`src/rtl/ks_audio_pkg.sv`:
```
// Shared constants and helpers for the KS audio path: serial framing modes and
// frame/slot arithmetic used by the transmitter, the KS core and the SPI regmap.
package ks_audio_pkg;

   localparam logic MODE_I2S = 1'b0;
   localparam logic MODE_LJ  = 1'b1;

   function automatic int frame_bits(input int num_ch, input int audio_dw);
      return num_ch * audio_dw;
   endfunction

   // Slot that owns a given bit position within a frame.
   function automatic int slot_index(input int bit_idx, input int audio_dw);
      return bit_idx / audio_dw;
   endfunction

endpackage

```
`src/rtl/ks_sck_gen.sv`:
```
// Serial bit clock generator: divides clk into SCK and flags the launch (SCK fall)
// and capture (SCK rise) ticks. The first tick after enable is always a launch.
module ks_sck_gen #(
   parameter int SCK_DIV = 2
) (
   input  logic clk,
   input  logic rst_n,
   input  logic en_i,
   output logic sck_o,
   output logic launch_o,
   output logic capture_o,
   output logic first_o
);

   localparam int CW = (SCK_DIV > 1) ? $clog2(SCK_DIV) : 1;
   localparam logic [CW-1:0] DIV_LAST = CW'(SCK_DIV - 1);

   logic [CW-1:0] div_cnt_q, div_cnt_d;
   logic          sck_q, sck_d;
   logic          first_q, first_d;

   // NOTE: every variable gets a default before any branch, so no path leaves a
   // value unassigned and no latch is inferred.
   always_comb begin
      div_cnt_d = div_cnt_q;
      sck_d     = sck_q;
      first_d   = first_q;
      launch_o  = 1'b0;
      capture_o = 1'b0;
      if (!en_i) begin
         div_cnt_d = '0;
         sck_d     = 1'b0;
         first_d   = 1'b1;
      end else if (div_cnt_q == DIV_LAST) begin
         div_cnt_d = '0;
         // SCK idles low, so the first wrap after enable is treated as a fall.
         if (sck_q || first_q) begin
            launch_o = 1'b1;
            sck_d    = 1'b0;
            first_d  = 1'b0;
         end else begin
            capture_o = 1'b1;
            sck_d     = 1'b1;
         end
      end else begin
         div_cnt_d = div_cnt_q + CW'(1);
      end
   end

   // NOTE: state registers use non-blocking assignments so every flop samples
   // the pre-edge values regardless of process ordering.
   always_ff @(posedge clk or negedge rst_n) begin
      if (!rst_n) begin
         div_cnt_q <= '0;
         sck_q     <= 1'b0;
         first_q   <= 1'b1;
      end else begin
         div_cnt_q <= div_cnt_d;
         sck_q     <= sck_d;
         first_q   <= first_d;
      end
   end

   assign sck_o   = sck_q;
   assign first_o = first_q;

endmodule

```
`src/rtl/ks_tdm_audio_tx.sv`:
```
// KS audio transmitter: serialises NUM_CH slots of AUDIO_DW bits as I2S (2 slots)
// or TDM (frame-sync pulse), with a double-buffered valid/ready sample input.
module ks_tdm_audio_tx
   import ks_audio_pkg::*;
#(
   parameter int AUDIO_DW = 8,
   parameter int NUM_CH   = 2,
   parameter int SCK_DIV  = 2
) (
   input  logic                       clk,
   input  logic                       rst_n,
   input  logic                       en_i,
   input  logic                       mode_i,
   input  logic [NUM_CH*AUDIO_DW-1:0] sample_i,
   input  logic                       sample_valid_i,
   output logic                       sample_ready_o,
   output logic                       sck_o,
   output logic                       ws_o,
   output logic                       sd_o,
   output logic                       frame_start_o,
   output logic                       underrun_o
);

   localparam int FRAME_BITS = frame_bits(NUM_CH, AUDIO_DW);
   localparam int BW         = $clog2(FRAME_BITS);
   localparam logic [BW-1:0] LAST_BIT = BW'(FRAME_BITS - 1);

   logic                  launch, first_tick, unused_capture;
   logic                  load, boundary;
   logic [BW-1:0]         bit_cnt_q, bit_cnt_d;
   logic [FRAME_BITS-1:0] hold_q, hold_d, hold_serial;
   logic [FRAME_BITS-1:0] shift_q, shift_d, tx_word;
   logic                  hold_full_q, hold_full_d;
   logic                  mode_q, mode_d;
   logic                  sd_q, sd_d, ws_q, ws_d, fs_q, fs_d, ur_q, ur_d;
   logic [BW:0]           ws_pos;

   ks_sck_gen #(.SCK_DIV(SCK_DIV)) u_sck_gen (
      .clk       (clk),
      .rst_n     (rst_n),
      .en_i      (en_i),
      .sck_o     (sck_o),
      .launch_o  (launch),
      .capture_o (unused_capture),
      .first_o   (first_tick)
   );

   // Slot 0 sits in the low bits of sample_i but must leave the shifter first.
   always_comb begin
      hold_serial = '0;
      for (int k = 0; k < NUM_CH; k++)
         hold_serial[(NUM_CH-1-k)*AUDIO_DW +: AUDIO_DW] = hold_q[k*AUDIO_DW +: AUDIO_DW];
   end

   assign load     = sample_valid_i & ~hold_full_q;
   assign boundary = launch & (first_tick | (bit_cnt_q == LAST_BIT));

   always_comb begin
      bit_cnt_d   = bit_cnt_q;
      hold_d      = hold_q;
      shift_d     = shift_q;
      mode_d      = mode_q;
      sd_d        = sd_q;
      ws_d        = ws_q;
      fs_d        = 1'b0;
      ur_d        = 1'b0;
      tx_word     = shift_q;
      ws_pos      = '0;
      if (load) hold_d = sample_i;
      // A boundary consumes the old holding word before a same-cycle load refills it.
      hold_full_d = (hold_full_q & ~boundary) | load;
      if (!en_i) begin
         bit_cnt_d = '0;
         shift_d   = '0;
         sd_d      = 1'b0;
         ws_d      = 1'b0;
      end else if (launch) begin
         if (boundary) begin
            mode_d    = mode_i;
            fs_d      = 1'b1;
            bit_cnt_d = '0;
            if (hold_full_q) begin
               tx_word = hold_serial;
            end else begin
               tx_word = '0;
               ur_d    = 1'b1;
            end
         end else begin
            bit_cnt_d = bit_cnt_q + BW'(1);
         end
         sd_d    = tx_word[FRAME_BITS-1];
         shift_d = tx_word << 1;
         // WS runs one bit ahead of the data in I2S mode.
         ws_pos  = {1'b0, bit_cnt_d} + (BW+1)'(mode_d == MODE_I2S);
         if (ws_pos == (BW+1)'(FRAME_BITS)) ws_pos = '0;
         if (NUM_CH == 2) ws_d = (ws_pos >= (BW+1)'(AUDIO_DW));
         else             ws_d = (ws_pos == '0);
      end
   end

   // NOTE: the holding and shift registers are reset along with the control
   // state, so a frame after reset can never replay stale audio.
   always_ff @(posedge clk or negedge rst_n) begin
      if (!rst_n) begin
         bit_cnt_q   <= '0;
         hold_q      <= '0;
         hold_full_q <= 1'b0;
         shift_q     <= '0;
         mode_q      <= MODE_I2S;
         sd_q        <= 1'b0;
         ws_q        <= 1'b0;
         fs_q        <= 1'b0;
         ur_q        <= 1'b0;
      end else begin
         bit_cnt_q   <= bit_cnt_d;
         hold_q      <= hold_d;
         hold_full_q <= hold_full_d;
         shift_q     <= shift_d;
         mode_q      <= mode_d;
         sd_q        <= sd_d;
         ws_q        <= ws_d;
         fs_q        <= fs_d;
         ur_q        <= ur_d;
      end
   end

   assign sample_ready_o = ~hold_full_q;
   assign sd_o           = sd_q;
   assign ws_o           = ws_q;
   assign frame_start_o  = fs_q;
   assign underrun_o     = ur_q;

endmodule
```
`config.mk`:
```
export PLATFORM = ihp-sg13g2
export DESIGN_NAME = ks_tdm_audio_tx
export DESIGN_NICKNAME = d
export VERILOG_FILES = /design/src/rtl/ks_audio_pkg.sv /design/src/rtl/ks_sck_gen.sv /design/src/rtl/ks_tdm_audio_tx.sv
export SDC_FILE = /design/constraint.sdc
export NUM_CORES = 1
export LEC_CHECK = 0
export BUFFER_PORTS_ARGS = -buffer_cell sg13g2_buf_4
export CAP_MARGIN = 5
export CORE_MARGIN = 20
export CORE_UTILIZATION = 55
export CTS_BUF_LIST = sg13g2_buf_16
export DETAILED_ROUTE_END_ITERATION = 8
export GPL_ROUTABILITY_DRIVEN = 1
export PLACE_DENSITY_LB_ADDON = 0.3
export SYNTH_ARGS = -nofsm -noshare
export SYNTH_HDL_FRONTEND = slang
export SYNTH_SLANG_ARGS = --single-unit
```
`constraint.sdc`:
```
create_clock -name clk -period 1.05 [get_ports clk]
set_input_delay 0 -clock clk [delete_from_list [all_inputs] [get_ports clk]]
set_output_delay 0 -clock clk [all_outputs]
set_load 0.01 [all_outputs]
```
### Word level (Yosys, flattened, before mapping)

Index checks and enable logic that the tools add are counted.

* flip-flop bits (word level): 45
* output and inout bits: 6
* word-level logic and storage cells: 69

* add/sub/neg operators: 3
* magnitude comparators: 1
* eq/ne operators: 5
* muxes and demuxes: 37
* bitwise gates (word level): 8
* reductions and logical operators: 3

Operators with widths (count)
* $mux W16: 4
* $mux W1: 25
* $mux W4: 5
* $mux W5: 3
* $ne A2 B1 Y1 const B: 3
* $add A4 B1 Y5: 1
* $eq A5 B5 Y1 const B: 1
* $ge A5 B4 Y1 const B: 1
* $add A4 B1 Y4 const B: 1
* $eq A4 B4 Y1 const B: 1
* $reduce_and A2 Y1: 2
* $and A1 B1 Y1: 3
* $not A1 Y1: 3
* $or A1 B1 Y1: 2
* $add A1 B1 Y1 const B: 1
* $logic_or A1 B1 Y1: 1

### Depth between registers and ports, before layout

Gate-level depths: netlist of run 1.

* word-level depth: 17
* mapped depth: 7
* depth with buffers taken out: 4

### Hierarchy

From an unflattened synthesis of run 1, not the netlist that was laid out.

* cell total of the unflattened synthesis: 185
* area total of the unflattened synthesis: 3621.4 sq um

By module, submodules not included
* ks_tdm_audio_tx: instances 1, cells an instance 172, area each 3385.6 sq um, seq. area each 2008.5 sq um
* ks_sck_gen: instances 1, cells an instance 13, area each 235.9 sq um, seq. area each 147.0 sq um

### Worst setup path before layout of run 1

No wires, ideal clock.

* kind: register to register
* start: reg u_sck_gen.div_cnt_q
* end: reg bit_cnt_q[3]
* data arrival time: 819 ps
* data required time: 926 ps
* path slack: 107 ps
* cell stages (with the launch flop): 7
* buffers on the path: 2
* clock period less this slack: 943 ps
* path through: dfrbpq_1 buf_8 and2_2 and4_1 buf_8 nand4_1 a21oi_1

* longest elaborated chain between the ends: 8

RTL lines
* from (decl): RTL line ks_sck_gen.sv:18 `logic [CW-1:0] div_cnt_q, div_cnt_d;`
* from (signal assigned): RTL line ks_sck_gen.sv:58 `div_cnt_q <= div_cnt_d;`
* $mux W1 *: RTL line ks_sck_gen.sv:34 `end else if (div_cnt_q == DIV_LAST) begin`
* $mux W1 *: RTL line ks_sck_gen.sv:30 `if (!en_i) begin`
* $and A1 B1 Y1: RTL line ks_tdm_audio_tx.sv:56 `assign boundary = launch & (first_tick | (bit_cnt_q == LAST_BIT));`
* $mux W4: RTL line ks_tdm_audio_tx.sv:78 `if (boundary) begin`
* $mux W4: RTL line ks_tdm_audio_tx.sv:77 `end else if (launch) begin`
* $mux W4: RTL line ks_tdm_audio_tx.sv:72 `if (!en_i) begin`
* $mux W4: RTL line ks_tdm_audio_tx.sv:77
* $mux W4: RTL line ks_tdm_audio_tx.sv:72
* to (signal assigned): RTL line ks_tdm_audio_tx.sv:115 `bit_cnt_q <= bit_cnt_d;`
* to (decl): RTL line ks_tdm_audio_tx.sv:30 `logic [BW-1:0] bit_cnt_q, bit_cnt_d;`

Every way passes the cells marked *; elsewhere a longest branch is shown, timed or not. The select of a mux whose other input is x is not followed.
A chain may end at the register's enable or synchronous reset.

### Worst setup path in the final report of run 1

* start: reg u_sck_gen.sck_q (netlist: u_sck_gen.sck_o)
* end: reg shift_q[6]

* longest elaborated chain between the ends: 8

RTL lines
* from (decl): RTL line ks_sck_gen.sv:19 `logic sck_q, sck_d;`
* from (signal assigned): RTL line ks_sck_gen.sv:59 `sck_q <= sck_d;`
* $logic_or A1 B1 Y1 *: RTL line ks_sck_gen.sv:37 `if (sck_q || first_q) begin`
* $mux W1 *: RTL line ks_sck_gen.sv:37
* $mux W1 *: RTL line ks_sck_gen.sv:34
* $mux W1 *: RTL line ks_sck_gen.sv:30
* $and A1 B1 Y1: RTL line ks_tdm_audio_tx.sv:56
* $mux W16: RTL line ks_tdm_audio_tx.sv:78
* $mux W16: RTL line ks_tdm_audio_tx.sv:77
* $mux W16: RTL line ks_tdm_audio_tx.sv:72
* to (signal assigned): RTL line ks_tdm_audio_tx.sv:118 `shift_q <= shift_d;`
* to (decl): RTL line ks_tdm_audio_tx.sv:32 `logic [FRAME_BITS-1:0] shift_q, shift_d, tx_word;`

Marked as above.

==> run summary, run 1 <==
Yosys
- Mapped Cells: 183
- library cell with the largest summed area after synthesis: sg13g2_dfrbpq_1
- synthesized area per cell: 18.8 µm²
- count of cell types in the netlist: 25
- library cell with the highest instance count after synthesis: sg13g2_dfrbpq_1
- leading cell types by count after synthesis: sg13g2_dfrbpq_1 (44), sg13g2_o21ai_1 (36), sg13g2_inv_1 (25), sg13g2_nand2_1 (21), sg13g2_a22oi_1 (14)
- Synth top area share: 62.7%
- most used flip-flop cell after synthesis: sg13g2_dfrbpq_1
- top cells by area, synth: sg13g2_dfrbpq_1 (63%), sg13g2_o21ai_1 (9.5%), sg13g2_nand2_1 (4.4%), sg13g2_a22oi_1 (4.4%), sg13g2_inv_1 (4.0%)
- nets in the synthesized netlist: 204
- area of the mapped netlist: 0.00344 mm²
- post-synthesis sequential area ratio: 62.7%
- Synth warnings: 1
- FF+latch count, synth: 44

Worst hold path
- Min-Delay Path Class: in -> reg
- Hold Path Origin: sample_i[3]

Routing
- routed length per instance: 25.5 µm
- Post-route DRC: 0
- Final ANT Viol Nets: 0
- sum of routed wire segments on Metal2: 3.63 mm
- vias: 1578
- number of iterations in the first detailed-routing pass: 4
- routed wire length: 6.49 mm
- count of routing violations after the opening detailed-route iteration: 163
- Metal4 Wirelength: 322 µm
- wire length on Metal3: 2.54 mm
- number of vias per cell: 6.21

Place
- worst slack at placement: -0.0137 ns
- Placed Instance Area: 0.00392 mm²
- number of cells in the design after placement: 225
- detailed-placement wirelength estimate: 4.55 mm
- Port Buffer Count: 26
- placer's final routability congestion estimate: 0.491

Layout
- filler cell count in the final layout: 233
- number of diodes: 0
- share of the core filled with cells in the final layout: 76.4%
- Layout Area Growth over Synthesis: 32.2%
- fin area: 0.00455 mm²
- multi-input gate area in the final layout: 0.00103 mm²
- nets: 273
- flip-flop and latch area: 0.00216 mm²
- Final Instance Count excl. Fillers: 254
- share of cells above drive strength 1: 20.5%

Setup path
- Worst Path Arrival: 1.05 ns
- highest fanout seen on the critical path: 8
- dominant delay contributor by cell family on the critical path: compound AO/OA/AOI/OAI gates
- startpoint of the worst setup timing path: u_sck_gen.sck_o$_DFFE_PN0P_
- startpoint type of the worst setup path: flip-flop
- delay of the slowest cell on the worst path: 0.24 ns
- WS Path Type: reg -> reg
- WP data required: 1.07 ns
- reg-to-reg critical path startpoint: u_sck_gen.sck_o$_DFFE_PN0P_
- critical path capture point type: flip-flop
- Buf+Inv Stages, Crit Path: 1
- critical-path cell list: and4_1, a22oi_1, buf_2, o21ai_1
- cell type of the slowest stage on the worst timing path: sg13g2_dfrbpq_1

STA
- accumulated negative setup slack: 0 ns
- Setup WS post-layout: 0.0180 ns
- Worst slew margin: 90.1%
- worst hold slack across all endpoints: 0.00844 ns
- maximum achievable frequency: 969 MHz
- number of max-fanout violations in the final report: 0
- Layout Skew: 0.000997 ns
- Slew Viols, Final: 0
- shortest period the worst path allows: 1.03 ns
- actual transition at the worst max-transition pin: 0.249 ns
- final period utilization: 98.3%
- hold violation total from the final report: 0
- number of setup violations in the final report: 0

Floorplanning
- Die ar.: 0.0142 mm²
- floorplan row count: 20
- Die Y: 119 µm
- effective utilization at floorplan: 57.8%
- tap cell count: 0
- I/O Pins: 27
- placeable core region: 0.00595 mm²
- width of the die: 119 µm

Clocking
- TritonCTS clock tree: built
- maximum root-to-sink buffer count: 2
- CTS Sinks: 44
- depth of the CTS H-tree: 3
- cell chosen for the clock root: sg13g2_buf_16
- clock-pin slew on the worst setup and hold paths: 0.02 ns
- clock insertion delay at the later pin of the skew report: 0.16 ns
- number of buffers created by CTS: 9

Global routing
- global-route congestion overflow total: 0
- GRT Resource Usage Total: 6.42%
- largest net degree at the start of global routing: 9
- vias in the first global route: 1516
- initial antenna violation count: 0
- global-route wire length before repair: 9.89 mm

Power and ir drop
- VDD IR max: 9490 µV
- register share of total power: 55.5%
- leakage component of the power: 129 nW
- proportion of total power due to net switching: 16.3%
- power density over cell area: 1070 mW/mm²
- post-route total power: 4.85 mW
- switching power of the nets: 0.791 mW
- Gate power share: 8.0%
- clock network power share: 36.5%
- Int Pwr: 4.06 mW

Flow run
- Max-Cap Viols: 0

Status
- result of the run: completed

==> per-layer routing <==
layer | global-route usage [%] | part of all wire (%)
Metal3 | 8.89 | 39
Metal2 | 17.7 | 56
Metal5 | 0 | 0
Metal4 | 0.342 | 5.0
==> worst paths after layout <==
kind	end	slack [ns]	depth (start not counted)
min in group asynchronous	hold_q[4]$_DFFE_PN0P_	0.18	2
hold reg to reg	ws_o$_DFFE_PN0P_	0.29	2
setup reg to reg	shift_q[6]$_DFFE_PN0P_	0.02	4
max in group asynchronous	shift_q[15]$_DFFE_PN0P_	0.62	3
setup / recovery	shift_q[6]$_DFFE_PN0P_	0.02	4
hold / removal	hold_q[3]$_DFFE_PN0P_	0.008	3
==> power by group through the flow <==
stage          Clock (mW)  Combinational (mW)  Sequential, mW
2_1_floorplan           0               0.204            2.68
3_3_place_gp            0               0.336            2.70
3_5_place_dp            0               0.352            2.71
4_1_cts              1.78               0.377            2.69
5_1_grt              1.84               0.432            2.71
6_report             1.77               0.389            2.69
==> what timing repair did <==
item / 4_1_cts / 5_1_grt
pin swaps: 1 / 6
gates resized for setup: 1 / 5
endpoints found under the setup margin: 5 / 16
setup buffers: 1 / 7
hold buffers: 8 / 0
hold endpoints to repair: 8 / 0
==> worst min-delay path, cell delays in order <==
cell,delay [ns]
sg13g2_buf_4,0.06
sg13g2_nand2_1,0.03
sg13g2_o21ai_1,0.04
==> registers in the layout, indices dropped and copies added, names as in the netlist <==
name and count:
underrun_o 1, shift_q 15, frame_start_o 1, hold_full_q 1
mode_q 1, bit_cnt_q 4, u_sck_gen.div_cnt_q 1, u_sck_gen.sck_o 1
u_sck_gen.first_o 1, ws_o 1, sd_o 1, hold_q 16
==> final cells by class <==
type / count / area share, %
inverter: 25 / 2.99
sequential: 44 / 47.5
timing repair buffer: 68 / 17.5
clock buffer: 9 / 8.98
multi-input combinational: 104 / 22.5
clock inverter: 4 / 0.479
==> logic make-up after synthesis <==
family	after synthesis	share of synthesized area [%]
flops	44	62.7
simple gates	43	11.6
mux	3	1.58
compound gates	57	16.2
buf+inv	35	7.55
xor+xnor	1	0.422
==> cells in the final DEF, fill, tap and decap left out, types with 6 or more instances in the layout <==
cell type / synthesis / layout
sg13g2_buf_4: 0 / 30
sg13g2_a22oi_1: 14 / 14
sg13g2_buf_16: 0 / 9
sg13g2_dlygate4sd3_1: 0 / 8
sg13g2_inv_1: 25 / 29
sg13g2_dfrbpq_1: 44 / 41
sg13g2_buf_2: 1 / 6
sg13g2_o21ai_1: 36 / 36
sg13g2_buf_1: 6 / 24
sg13g2_nand2_1: 21 / 21
Power figures use the tool's default switching activity.
==> inputs of run 2 (changes only) <==
CORE_UTILIZATION = 50   (was 55)
clock period = 0.86 ns   (was 1.05 ns; I/O delays follow)
==> run 2 against run 1 <==
  * Die area grew 6.6%
  * Core utilization shrank 2.4 points
  * Power grew 23%
  * Flip-flop and latch count is the same
  * Setup slack lost 0.12 ns
  * Cell area grew 6.6%
  * The run now ends with negative setup slack unresolved
  * Cell count grew 7.9%
  * Clock power grew 23%
==> run summary, run 2 (synthesis gave the netlist of run 1 again) <==
Status
- result of the run: finished with violations
- violations in the final reports: negative setup slack

STA
- hold violation total from the final report: 0, unchanged
- RSZ-0062 raised after global routing: true
- number of max-fanout violations in the final report: 0, unchanged
- Slew Viols, Final: 0, unchanged
- final period utilization: 112%, +14 points
- Layout Skew: 0.00220 ns, +0.00121 ns
- shortest period the worst path allows: 0.963 ns, -0.0688 ns
- actual transition at the worst max-transition pin: 0.228 ns, -0.0207 ns
- Setup WS post-layout: -0.103 ns, -0.121 ns
- maximum achievable frequency: 1040 MHz, +7.1%
- number of setup violations in the final report: 25, +25
- Worst slew margin: 90.9%, +0.83 points

Routing
- Post-route DRC: 0, unchanged
- routed length per instance: 23.6 µm, -7.7%
- number of vias per cell: 5.89, -5.2%
- count of routing violations after the opening detailed-route iteration: 71, -56%
- Final ANT Viol Nets: 0, unchanged
- routed wire length: 6.46 mm, -0.46%
- number of iterations in the first detailed-routing pass: 4, unchanged
- vias: 1613, +2.2%

Floorplanning
- floorplan row count: 21, +5.0%
- effective utilization at floorplan: 52.5%, -5.3 points
- Die ar.: 0.0151 mm², +6.6%
- tap cell count: 0, unchanged
- I/O Pins: 27, unchanged
- Die Y: 123 µm, +3.2%
- placeable core region: 0.00655 mm², +10%
- width of the die: 123 µm, +3.2%

Setup path
- minimum setup slack among reg-to-reg paths: -0.10 ns, -0.12 ns
- startpoint of the worst setup timing path: bit_cnt_q[0]$_DFFE_PN0P_
- highest fanout seen on the critical path: 5, -3
- startpoint type of the worst setup path: flip-flop
- Worst Path Arrival: 1.00 ns, -0.05 ns
- WS Path Type: reg -> reg
- reg-to-reg critical path startpoint: bit_cnt_q[0]$_DFFE_PN0P_
- Worst R2R End: shift_q[10]$_DFFE_PN0P_
- depth of the worst register-to-register path: 5, +1
- WP data required: 0.89 ns, -0.18 ns
- critical path capture point type: flip-flop

Clocking
- maximum root-to-sink buffer count: 2, unchanged
- clock insertion delay at the later pin of the skew report: 0.16 ns, about the same
- cell chosen for the clock root: sg13g2_buf_16
- number of buffers created by CTS: 9, unchanged
- CTS Sinks: 44, unchanged
- depth of the CTS H-tree: 3, unchanged
- TritonCTS clock tree: built
- clock-pin slew on the worst setup and hold paths: 0.02 ns, about the same

Power and ir drop
- post-route total power: 5.99 mW, +23%
- VDD IR max: 10800 µV, +13%
- leakage component of the power: 158 nW, +22%
- proportion of total power due to net switching: 16.2%, -0.13 points
- switching power of the nets: 0.968 mW, +22%
- Gate power share: 8.9%, +0.9 points
- clock network power share: 36.3%, -0.2 points
- power density over cell area: 1230 mW/mm², +16%
- Int Pwr: 5.02 mW, +24%
- register share of total power: 54.8%, -0.7 points

Flow run
- Max-Cap Viols: 0, unchanged

Worst hold path
- hold path endpoint: hold_q[8]$_DFFE_PN0P_
- Hold Path Origin: sample_i[8]
- cell depth of the worst hold path: 3, unchanged
- Min-Delay Path Class: in -> reg

Global routing
- layer with the highest usage: Metal2
- GRT Resource Usage Total: 6.08%, -0.35 points
- vias in the first global route: 1658, +9.4%
- Metal3 global-route usage: 8.74%, -0.15 points
- largest net degree at the start of global routing: 9, unchanged
- global-route wire length before repair: 10.4 mm, +4.9%
- Metal4 global-route usage: 0.185%, -0.16 points
- initial antenna violation count: 0, unchanged
- global-route congestion overflow total: 0, unchanged
- Metal2 Usage GRT: 16.4%, -1.3 points

Place
- placer's final routability congestion estimate: 0.488, -0.67%
- number of cells in the design after placement: 244, +8.4%
- Placed Instance Area: 0.00414 mm², +5.8%
- detailed-placement wirelength estimate: 4.69 mm, +3.2%
- Port Buffer Count: 26, unchanged

Layout
- flip-flop count of the largest register, all copies and words added: 16, unchanged
- Final Instance Count excl. Fillers: 274, +7.9%
- register containing the most flip-flops in the final layout: hold_q
- number of diodes: 0, unchanged
- Layout Area Growth over Synthesis: 41.0%
- largest registers: hold_q: 16 flops, shift_q: 15 flops, bit_cnt_q: 4 flops
- share of cells above drive strength 1: 26.3%, +5.8 points
- fin area: 0.00485 mm², +6.6%
- nets: 291, +6.6%
- leading cell types in the layout, fill and taps excluded: sg13g2_o21ai_1 (36), sg13g2_dfrbpq_1 (36), sg13g2_inv_1 (30), sg13g2_buf_1 (30), sg13g2_buf_4 (28)

run 2: cell types whose count changed in the layout (fill, tap and decap cells not counted), sizes merged:
cell / before / now
inv: 29 / 31
buf: 69 / 87
run 2: repair_timing:
| item | 4_1_cts | 5_1_grt |
|---|---|---|
| setup endpoints to repair | 26 | 31 |
| cloned | 0 | 0 |
| setup buffers | 4 | 4 |
| hold buffers | 8 | 0 |
| hold endpoints to repair | 8 | 0 |
| pin swaps | 8 | 13 |
| gates resized for setup | 8 | 9 |
run 2: how the worst max path moves through the flow:
stage                                to
6_report        shift_q[10]$_DFFE_PN0P_
5_1_grt            underrun_o$_DFF_PN0_
4_1_cts         shift_q[10]$_DFFE_PN0P_
3_5_place_dp    shift_q[10]$_DFFE_PN0P_
3_3_place_gp   bit_cnt_q[1]$_DFFE_PN0P_
2_1_floorplan   shift_q[10]$_DFFE_PN0P_
run 2: routing by layer:
| metal | wire length, µm | share of wire (%) | vias to the layer above |
|---|---|---|---|
| Metal5 | 5 | 0.077 | - |
| Metal2 | 3650 | 56 | 714 |
| Metal1 | - | - | 846 |
| Metal4 | 257 | 4.0 | 2 |
| Metal3 | 2550 | 39 | 51 |
run 2: final cells by class:
class                           count  area [µm²]
Multi-Input combinational cell    104        1030
Clock inverter                      6        32.7
Sequential cell                    44        2170
Clock buffer                        9         408
Fill cell                         249        1710
Inverter                           25         138
Timing Repair Buffer               86        1070
run 2: critical path, cell delays in order (launching register included):
cell and delay (ns):
sg13g2_dfrbpq_2 0.20, sg13g2_nand4_1 0.17, sg13g2_and4_2 0.18, sg13g2_buf_2 0.11
sg13g2_a22oi_1 0.11, sg13g2_o21ai_1 0.07
run 2: power by group through the flow:
stage | clock, mW | sequential [mW] | combinational [mW]
6_report | 2.17 | 3.28 | 0.534
5_1_grt | 2.28 | 3.30 | 0.597
4_1_cts | 2.20 | 3.28 | 0.527
3_5_place_dp | 0 | 3.30 | 0.483
3_3_place_gp | 0 | 3.29 | 0.463
2_1_floorplan | 0 | 3.28 | 0.249
run 2: per-stage QoR:
step           hold slack [ns]  util, %  setup slack [ns]  setup TNS, ns
2_1_floorplan           0.0846        -           -0.0305         -0.334
3_3_place_gp             0.160     63.2           -0.0436         -0.520
3_5_place_dp             0.163     63.2           -0.0943          -1.22
4_1_cts                0.00105     73.0           -0.0500         -0.626
5_1_grt                 0.0152     74.0            -0.165          -2.94
6_report               0.00788     74.0            -0.103          -1.40
==> inputs of run 3 (changes only) <==
CORE_MARGIN = 22   (was 20)
SYNTH_HIERARCHICAL = 1   (was not set)
==> run 3 against run 2 <==
  * The run still ends with negative setup slack unresolved
  * Non-clock buffer count fell by 19
  * Sequential share of layout area rose by 0.25 points
  * Flip-flop and latch count did not move
  * Clock power barely moved
  * Power rose by 8.9%
  * Register-to-register slack got worse by 0.02 ns
  * Die area rose by 10%
  * Sequential power rose by 9.8%
==> run summary, run 3 <==
Status
- result of the run: finished with violations
- violations in the final reports: negative setup slack

Global routing
- global-route congestion overflow total: 0, unchanged
- initial antenna violation count: 0, unchanged
- GRT Resource Usage Total: 5.84%, -0.24 points
- largest net degree at the start of global routing: 9, unchanged
- vias in the first global route: 1617, -2.5%
- global-route wire length before repair: 10.5 mm, +1.0%

Layout
- leading cell type in the layout, fill and taps excluded: sg13g2_nand3_1
- leading cell types in the layout, fill and taps excluded: sg13g2_nand3_1 (46), sg13g2_dfrbpq_1 (42), sg13g2_buf_4 (31)
- Layout Area Growth over Synthesis: 32.7%
- register containing the most flip-flops in the final layout: hold_q
- fin area: 0.00480 mm², -1.0%
- Final Instance Count excl. Fillers: 255, -6.9%
- nets: 272, -6.5%
- filler cell count in the final layout: 318, +28%
- flip-flop count of the largest register, all copies and words added: 16, unchanged
- share of the core filled with cells in the final layout: 68.3%, -5.7 points
- share of cells above drive strength 1: 29.4%, +3.1 points
- largest registers: hold_q: 16 flops, shift_q: 15 flops, bit_cnt_q: 4 flops
- number of diodes: 0, unchanged

Place
- Placed Instance Area: 0.00420 mm², +1.5%
- placer's final routability congestion estimate: 0.493, +1.1%
- number of cells in the design after placement: 237, -2.9%
- detailed-placement wirelength estimate: 4.98 mm, +6.0%
- Port Buffer Count: 26, unchanged

Setup path
- Buf+Inv Stages, Crit Path: 1, unchanged
- Most common cell on crit path: sg13g2_nand3_1
- delay of the slowest cell on the worst path: 0.18 ns, -0.02 ns
- highest fanout seen on the critical path: 7, +2
- critical-path cell list: nand2b_2, nor2b_2, nand2_2, nor2_2, buf_8, nand3_1, nand3_1
- startpoint type of the worst setup path: flip-flop
- dominant delay contributor by cell family on the critical path: simple AND/OR/NAND/NOR gates
- critical path capture point type: flip-flop
- WS Path Type: reg -> reg
- Worst Path Arrival: 1.02 ns, +0.02 ns
- cell type of the slowest stage on the worst timing path: sg13g2_dfrbpq_2
- WP data required: 0.90 ns, about the same

Floorplanning
- placeable core region: 0.00703 mm², +7.2%
- tap cell count: 0, unchanged
- width of the die: 129 µm, +5.0%
- floorplan row count: 22, +4.8%
- effective utilization at floorplan: 51.4%, -1.0 points
- Die ar.: 0.0166 mm², +10%
- I/O Pins: 27, unchanged
- Die Y: 129 µm, +5.0%

Yosys
- synthesized area per cell: 19.6 µm², +4.5%
- Mapped Cells: 184, +0.55%
- nets in the synthesized netlist: 205, +0.49%
- area of the mapped netlist: 0.00361 mm², +5.1%
- Synth warnings: 4, +3

Clocking
- cell chosen for the clock root: sg13g2_buf_16
- depth of the CTS H-tree: 3, unchanged
- TritonCTS clock tree: built
- clock-pin slew on the worst setup and hold paths: 0.02 ns, about the same
- hold-fix buffer count after cts: 0, -8
- maximum root-to-sink buffer count: 2, unchanged
- clock insertion delay at the later pin of the skew report: 0.16 ns, about the same
- number of buffers created by CTS: 9, unchanged
- CTS Sinks: 44, unchanged

Flow run
- Max-Cap Viols: 0, unchanged

Worst hold path
- Min-Delay Path Class: in -> reg

Routing
- Post-route DRC: 0, unchanged
- routed wire length: 6.63 mm, +2.7%
- number of iterations in the first detailed-routing pass: 4, unchanged
- routed length per instance: 26.0 µm, +10%
- Final ANT Viol Nets: 0, unchanged
- vias: 1536, -4.8%
- number of vias per cell: 6.02, +2.3%
- count of routing violations after the opening detailed-route iteration: 97, +37%

STA
- shortest period the worst path allows: 0.982 ns, +0.0191 ns
- Worst slew margin: 90.7%, -0.22 points
- final period utilization: 114%, +2.2 points
- accumulated negative setup slack: -2.05 ns, -0.657 ns
- Layout Skew: 0.00475 ns, +0.00254 ns
- maximum achievable frequency: 1020 MHz, -1.9%
- Slew Viols, Final: 0, unchanged
- number of max-fanout violations in the final report: 0, unchanged
- hold violation total from the final report: 0, unchanged
- actual transition at the worst max-transition pin: 0.233 ns, +0.00554 ns
- number of setup violations in the final report: 23, -8.0%
- Setup WS post-layout: -0.122 ns, -0.0191 ns
- RSZ-0062 raised after global routing: true

Power and ir drop
- power density over cell area: 1360 mW/mm², +10%
- VDD IR max: 28900 µV, +170%
- leakage component of the power: 181 nW, +15%
- post-route total power: 6.52 mW, +8.9%

[run 3: final timing paths]
check                                                  from                     endpoint  slack [ns]  cells after the start
min in group asynchronous                             rst_n  u_sck_gen/sck_o$_DFFE_PN0P_        0.06                      1
worst max register to register  u_sck_gen/sck_o$_DFFE_PN0P_       shift_q[7]$_DFFE_PN0P_       -0.12                      7
max in group asynchronous                             rst_n      shift_q[13]$_DFFE_PN0P_        0.50                      3
worst min register to register       shift_q[1]$_DFFE_PN0P_       shift_q[1]$_DFFE_PN0P_        0.31                      2
worst max-delay path            u_sck_gen/sck_o$_DFFE_PN0P_       shift_q[7]$_DFFE_PN0P_       -0.12                      7
worst min-delay path                            sample_i[3]        hold_q[3]$_DFFE_PN0P_        0.03                      2
[run 3: final cells by class]
class	count	area [µm²]	share of cell area (%)
Multi-Input combinational cell	124	1340	28.0
Clock buffer	9	408	8.51
Timing Repair Buffer	67	824	17.2
Clock inverter	6	32.7	0.681
Inverter	5	29.0	0.605
Sequential cell	44	2160	45.0
[run 3: power by group]
group | total [mW] | switching, mW | internal, mW
Sequential | 3.60 | 0.179 | 3.42
Combinational | 0.741 | 0.283 | 0.458
Clock | 2.18 | 0.640 | 1.54
[run 3: timing repair]
item                                    in CTS  in global routing
setup buffers                                3                  1
pin swaps                                    4                  6
gates resized for setup                     11                  9
endpoints found under the setup margin      22                 37
[run 3: worst register-to-register path, stage delays in order (launching register included)]
cell,delay (ns)
sg13g2_dfrbpq_2,0.18
sg13g2_nand2b_2,0.08
sg13g2_nor2b_2,0.15
sg13g2_nand2_2,0.09
sg13g2_nor2_2,0.11
sg13g2_buf_8,0.11
sg13g2_nand3_1,0.08
sg13g2_nand3_1,0.06
[run 3: stage by stage]
step | setup WS [ns] | hold slack, ns
CTS | -0.128 | 0.0143
global route | -0.203 | 0.0112
global placement | -0.0623 | 0.195
detailed placement | -0.128 | 0.196
finish | -0.122 | 0.0311
floorplan | -0.141 | 0.0846
[run 3: routing by layer]
| metal | share of wire, % | global-route usage [%] | vias up | wire length, µm |
|---|---|---|---|---|
| Metal5 | 0 | 0 | - | 0 |
| Metal4 | 1.7 | 0 | 0 | 114 |
| Metal3 | 40 | 8.57 | 27 | 2640 |
| Metal2 | 58 | 15.7 | 695 | 3880 |
| Metal1 | - | - | 814 | - |
